==> src/rtl/alu_pkg.sv <==
// Shared definitions for the serial ALU datapath blocks: result modes,
// sequencer states and a configuration check for chunked operators.
package alu_pkg;

   localparam logic [1:0] MODE_WRAP = 2'd0;
   localparam logic [1:0] MODE_USAT = 2'd1;
   localparam logic [1:0] MODE_SSAT = 2'd2;

   typedef enum logic [1:0] {
      ST_IDLE = 2'd0,
      ST_BUSY = 2'd1,
      ST_DONE = 2'd2
   } state_t;

   function automatic bit chunk_fits(input int width, input int chunk);
      return (chunk > 0) && (width >= chunk) && ((width % chunk) == 0);
   endfunction

endpackage

==> src/rtl/restador_chunk.sv <==
// One CHUNK-bit slice of the serial subtractor: d = a - b - bin, with the
// borrow out taken from the sign of the one-bit-wider difference.
module restador_chunk #(
   parameter int CHUNK = 2
) (
   input  logic [CHUNK-1:0] a,
   input  logic [CHUNK-1:0] b,
   input  logic             bin,
   output logic [CHUNK-1:0] d,
   output logic             bout
);

   assign {bout, d} = {1'b0, a} - {1'b0, b} - {{CHUNK{1'b0}}, bin};

endmodule

==> src/rtl/restador_serial.sv <==
// Multi-cycle WIDTH-bit subtractor, CHUNK bits per clock, with wrap,
// unsigned-saturate and signed-saturate result modes.
//
// state   | meaning
// --------+-------------------------------------------------------------
// ST_IDLE | ready_o high, waiting for valid_i
// ST_BUSY | one chunk per cycle, LSB chunk first, borrow carried in brw
// ST_DONE | valid_o high, result/flags held until ack_i
module restador_serial
   import alu_pkg::*;
#(
   parameter int WIDTH = 8,
   parameter int CHUNK = 2
) (
   input  logic             clk_i,
   input  logic             rst_i,
   input  logic             valid_i,
   output logic             ready_o,
   input  logic [WIDTH-1:0] data0_i,
   input  logic [WIDTH-1:0] data1_i,
   input  logic [1:0]       mode_i,
   output logic             valid_o,
   input  logic             ack_i,
   output logic [WIDTH-1:0] result_o,
   output logic             borrow_o,
   output logic             overflow_o,
   output logic             sat_o,
   output logic             zero_o,
   output logic             negative_o
);

   localparam int N  = WIDTH / CHUNK;
   localparam int KW = (N > 1) ? $clog2(N) : 1;
   localparam logic [KW-1:0]    K_LAST = KW'(N - 1);
   localparam logic [WIDTH-1:0] SMIN   = {1'b1, {(WIDTH-1){1'b0}}};
   localparam logic [WIDTH-1:0] SMAX   = ~SMIN;

   generate
      if (!chunk_fits(WIDTH, CHUNK)) begin : g_bad_cfg
         $error("restador_serial: WIDTH must be a non-zero multiple of CHUNK");
      end
   endgenerate

   state_t           state;
   logic [WIDTH-1:0] a_sh;
   logic [WIDTH-1:0] b_sh;
   logic [WIDTH-1:0] raw;
   logic [KW-1:0]    k;
   logic             brw;
   logic [1:0]       mode;
   logic             a_msb;
   logic             b_msb;

   logic [CHUNK-1:0] d;
   logic             bout;
   logic [WIDTH-1:0] raw_next;
   logic             fin_ovf;
   logic [WIDTH-1:0] res_adj;
   logic             sat_adj;

   restador_chunk #(.CHUNK(CHUNK)) u_chunk (
      .a    (a_sh[CHUNK-1:0]),
      .b    (b_sh[CHUNK-1:0]),
      .bin  (brw),
      .d    (d),
      .bout (bout)
   );

   // New chunk enters at the top; after N shifts raw holds the full difference.
   assign raw_next = WIDTH'({d, raw} >> CHUNK);
   assign fin_ovf  = (a_msb != b_msb) && (raw_next[WIDTH-1] != a_msb);

   always_comb begin
      res_adj = raw_next;
      sat_adj = 1'b0;
      case (mode)
         MODE_USAT: begin
            if (bout) begin
               res_adj = '0;
               sat_adj = 1'b1;
            end
         end
         MODE_SSAT: begin
            if (fin_ovf) begin
               res_adj = a_msb ? SMIN : SMAX;
               sat_adj = 1'b1;
            end
         end
         default: ;
      endcase
   end

   always_ff @(posedge clk_i) begin
      if (rst_i) begin
         state      <= ST_IDLE;
         a_sh       <= '0;
         b_sh       <= '0;
         raw        <= '0;
         k          <= '0;
         brw        <= 1'b0;
         mode       <= MODE_WRAP;
         a_msb      <= 1'b0;
         b_msb      <= 1'b0;
         result_o   <= '0;
         borrow_o   <= 1'b0;
         overflow_o <= 1'b0;
         sat_o      <= 1'b0;
         zero_o     <= 1'b0;
         negative_o <= 1'b0;
      end else begin
         case (state)
            ST_IDLE: begin
               if (valid_i) begin
                  a_sh  <= data0_i;
                  b_sh  <= data1_i;
                  mode  <= mode_i;
                  a_msb <= data0_i[WIDTH-1];
                  b_msb <= data1_i[WIDTH-1];
                  k     <= '0;
                  brw   <= 1'b0;
                  state <= ST_BUSY;
               end
            end
            ST_BUSY: begin
               a_sh <= a_sh >> CHUNK;
               b_sh <= b_sh >> CHUNK;
               raw  <= raw_next;
               brw  <= bout;
               k    <= k + KW'(1);
               if (k == K_LAST) begin
                  result_o   <= res_adj;
                  borrow_o   <= bout;
                  overflow_o <= fin_ovf;
                  sat_o      <= sat_adj;
                  zero_o     <= (res_adj == '0);
                  negative_o <= res_adj[WIDTH-1];
                  state      <= ST_DONE;
               end
            end
            ST_DONE: begin
               if (ack_i) state <= ST_IDLE;
            end
            default: state <= ST_IDLE;
         endcase
      end
   end

   assign ready_o = (state == ST_IDLE);
   assign valid_o = (state == ST_DONE);

endmodule
==> config.mk <==
export PLATFORM = ihp-sg13g2
export DESIGN_NAME = restador_serial
export DESIGN_NICKNAME = d
export VERILOG_FILES = /design/src/rtl/alu_pkg.sv /design/src/rtl/restador_chunk.sv /design/src/rtl/restador_serial.sv
export SDC_FILE = /design/constraint.sdc
export NUM_CORES = 1
export LEC_CHECK = 0
export ABC_AREA = 1
export BUFFER_PORTS_ARGS = -buffer_cell sg13g2_buf_4
export CORE_ASPECT_RATIO = 1.1
export CORE_UTILIZATION = 45
export DETAILED_ROUTE_END_ITERATION = 12
export PLACE_DENSITY = 0.67
export RECOVER_POWER = 100
export SYNTH_ARGS = -nofsm -noshare
export SYNTH_HDL_FRONTEND = slang
export SYNTH_SLANG_ARGS = --single-unit
==> constraint.sdc <==
create_clock -name clk_i -period 2.05 [get_ports clk_i]
set_input_delay 0.1025 -clock clk_i [delete_from_list [all_inputs] [get_ports clk_i]]
set_output_delay 0.1025 -clock clk_i [all_outputs]
set_load 0.02 [all_outputs]
==> results.md <==
- Outcome: complete, no violations
- Die area: 0.0163 mm^2
- Clock buffer depth: 2
- CP Capture Type: flip-flop
- Worst path required time: 2.16 ns
- Number of antenna diodes: 0
- Fraction of layout cells with a size suffix above 1: 11.7%
- Pre-antenna DRT Iters: 4
- Crit path kind: flip-flop to flip-flop
- # fillers: 476
- CTS sink cnt: 43
- Wire per inst: 19.4 um
- Antenna violations before repair: 0
- Final Skew: 0.00423 ns
- Post-Syn Area: 0.00388 mm^2
- PostCTS Resize Cnt: 0
- FF+latch count, synth: 43
- I/O pin count: 37
- Yosys synthesis warning count: 1
- Clock tree from TritonCTS: built
- Chip Width: 124 um
- Xor-xnor portion of the synthesized cell area: 0.374%
- Dpl cells: 337
- Lkg Pwr: 0.239 uW
- Max Cap Viol: 0
- Worst-Margin Slew: 0.383 ns
- Global route overflow: 0
- Routed WL: 6.80 mm
- Fmax: 686 MHz
- Tap cell count: 0
- H-tree depth: 3
- Arrival @ worst endpoint: 1.57 ns
- Root Driver: buf_4
- Fin crit period: 1.46 ns
- Yosys cell types: 19
- Post-route clock period utilization: 71.1%
- Final setup viols: 0
- Remaining antenna violation count after routing: 0
- Gpl congestion: 0.494
- IO buf count: 36
- P&R area growth vs syn: 22.9%
- Die height: 132 um
- Sequential fraction of the synthesis area: 54.3%
- Total negative slack: 0 ns
- Compound-Gate Fraction of Synth Area: 22.4%
- Clock-pin slew on the worst setup and hold paths: 0.05 ns
- Synth Area per Inst: 15.1 um^2
- Non-Filler Instances: 351
- Total GRT Usage: 6.18%
- Initial core utilization: 46.7%
- Starting DRT DRC Count: 65
- Unrepaired setup endpoints after global routing: no
- DRC viols: 0
- Yosys top cell area share: 54.3%
- First-pass GRT wire length: 11.4 mm
- Post-synthesis mux area share: 0%
- Average vias per placed instance: 5.28
- Synth Instances: 256
- Hold slack final: 0.0222 ns
- Largest family of logic cells by synthesized area: compound AO/OA/AOI/OAI gates
- Core area: 0.00830 mm^2
- Final Max Tran Viols: 0
- Final core utilization: 57.4%
- Crit path launch type: flip-flop
- CTS Buf Count: 9
- Setup bufs post-CTS: 0
- Site Rows: 25
- Hold_buf cts: 0
- Hold Path Class: primary input to flip-flop
- Fin. Hold Viols: 0
- Vias: 1854
- Crit-path max FO: 7
- Largest area contributor in the netlist: dfrbpq_1
- Max-fanout violation count: 0
- Dpl hpwl: 5.42 mm
- Simple-Gate Fraction of Synth Area: 16.0%
- Final net count: 370
- Worst IR drop on VDD: 3880 uV
- PD cells: 366 mW/mm^2
- Largest net degree at the start of global routing: 9
- Cells taking the most area after synthesis: dfrbpq_1 (54%), a21oi_1 (13%), o21ai_1 (8.2%), nand2_1 (5.2%), inv_1 (4.1%)
- Slew headroom: 84.7%
- Vias in the first global route: 1943
- Clk Latency, worst-skew pair: 0.23 ns
[routing by layer]
layer | up-vias | wire [um] | GRT usage [%]
Metal1 | 1026 | - | -
Metal2 | 811 | 3780 | 16.1
Metal3 | 17 | 2940 | 9.47
Metal4 | 0 | 76 | 0
Metal5 | - | 0 | 0
[metrics by stage]
step	cell area [um^2]	setup slack (ns)	total power, uW
4_1_cts	4880	0.665	1760
2_1_floorplan	4180	0.910	1340
5_1_grt	4770	0.439	1820
3_3_place_gp	4720	0.759	1390
3_5_place_dp	4720	0.682	1400
6_report	4770	0.593	1750
[cell families (layout without fill, tap and decap cells)]
| kind of cell | count (synthesis) | count (layout) |
|---|---|---|
| AO/OA/AOI/OAI | 94 | 94 |
| XOR/XNOR | 1 | 1 |
| buffers and inverters | 43 | 96 |
| flip-flops | 43 | 43 |
| other | 1 | 43 |
| AND/OR/NAND/NOR | 74 | 74 |
[cells in the mapped netlist]
cell and n:
o21ai_1 35, tiehi 1, nor2_2 1, nand2_2 8
nor2_1 14, nand2_1 28, a21oi_2 2, nand2b_1 1
nand3_1 6, xnor2_1 1, nor2b_1 14, nand4_1 1
inv_1 29, a21oi_1 55, buf_2 1, nor3_2 1
buf_1 13, dfrbpq_1 43, a22oi_1 2
[worst paths after layout]
path | start | endpoint | slack [ns] | depth (start not counted)
worst min register to register | a_sh[7]$_SDFFE_PP0P_ | a_sh[7]$_SDFFE_PP0P_ | 0.31 | 2
worst max-delay path | state[0]$_SDFFE_PP0P_ | zero_o$_SDFFE_PP0P_ | 0.59 | 9
worst max register to register | state[0]$_SDFFE_PP0P_ | zero_o$_SDFFE_PP0P_ | 0.59 | 9
worst min-delay path | rst_i | zero_o$_SDFFE_PP0P_ | 0.02 | 2
[registers in the layout, indices dropped and copies added, names as in the netlist, 2 cells and up]
name,cells
a_sh,8
b_sh,8
result_o,7
raw,6
k,2
mode,2
state,2
[critical path: stages, from the launching register on]
cell	delay (ns)
dfrbpq_1	0.21
inv_1	0.04
nor2_1	0.07
inv_1	0.06
nor3_1	0.29
buf_1	0.23
nand3_1	0.14
a21oi_1	0.11
nand3_1	0.11
a21oi_1	0.08
[cells in the final DEF (no fill, tap or decap), types with 2 or more instances in the layout]
cell and instances:
a21oi_1 55, dfrbpq_1 43, tiehi 43, o21ai_1 35, inv_1 34, buf_1 32, buf_4 30, nand2_1 28
nor2_1 14, nor2b_1 14, nand2_2 8, nand3_1 6, a21oi_2 2, a22oi_1 2
[power breakdown]
part | switching [uW] | internal (uW) | total [uW]
Clock | 193 | 169 | 362
Sequential | 19.8 | 1190 | 1210
Combinational | 108 | 67.8 | 176
[final cells by class]
cell class / count / area, um^2 / area share [%]
Timing Repair Buffer: 53 / 537 / 11.3
Clock buffer: 9 / 131 / 2.74
Inverter: 29 / 158 / 3.31
Tie cell: 43 / 312 / 6.55
Multi-Input combinational cell: 169 / 1500 / 31.4
Sequential cell: 43 / 2110 / 44.2
Clock inverter: 5 / 27.2 / 0.571
Power figures use the tool's default switching activity.
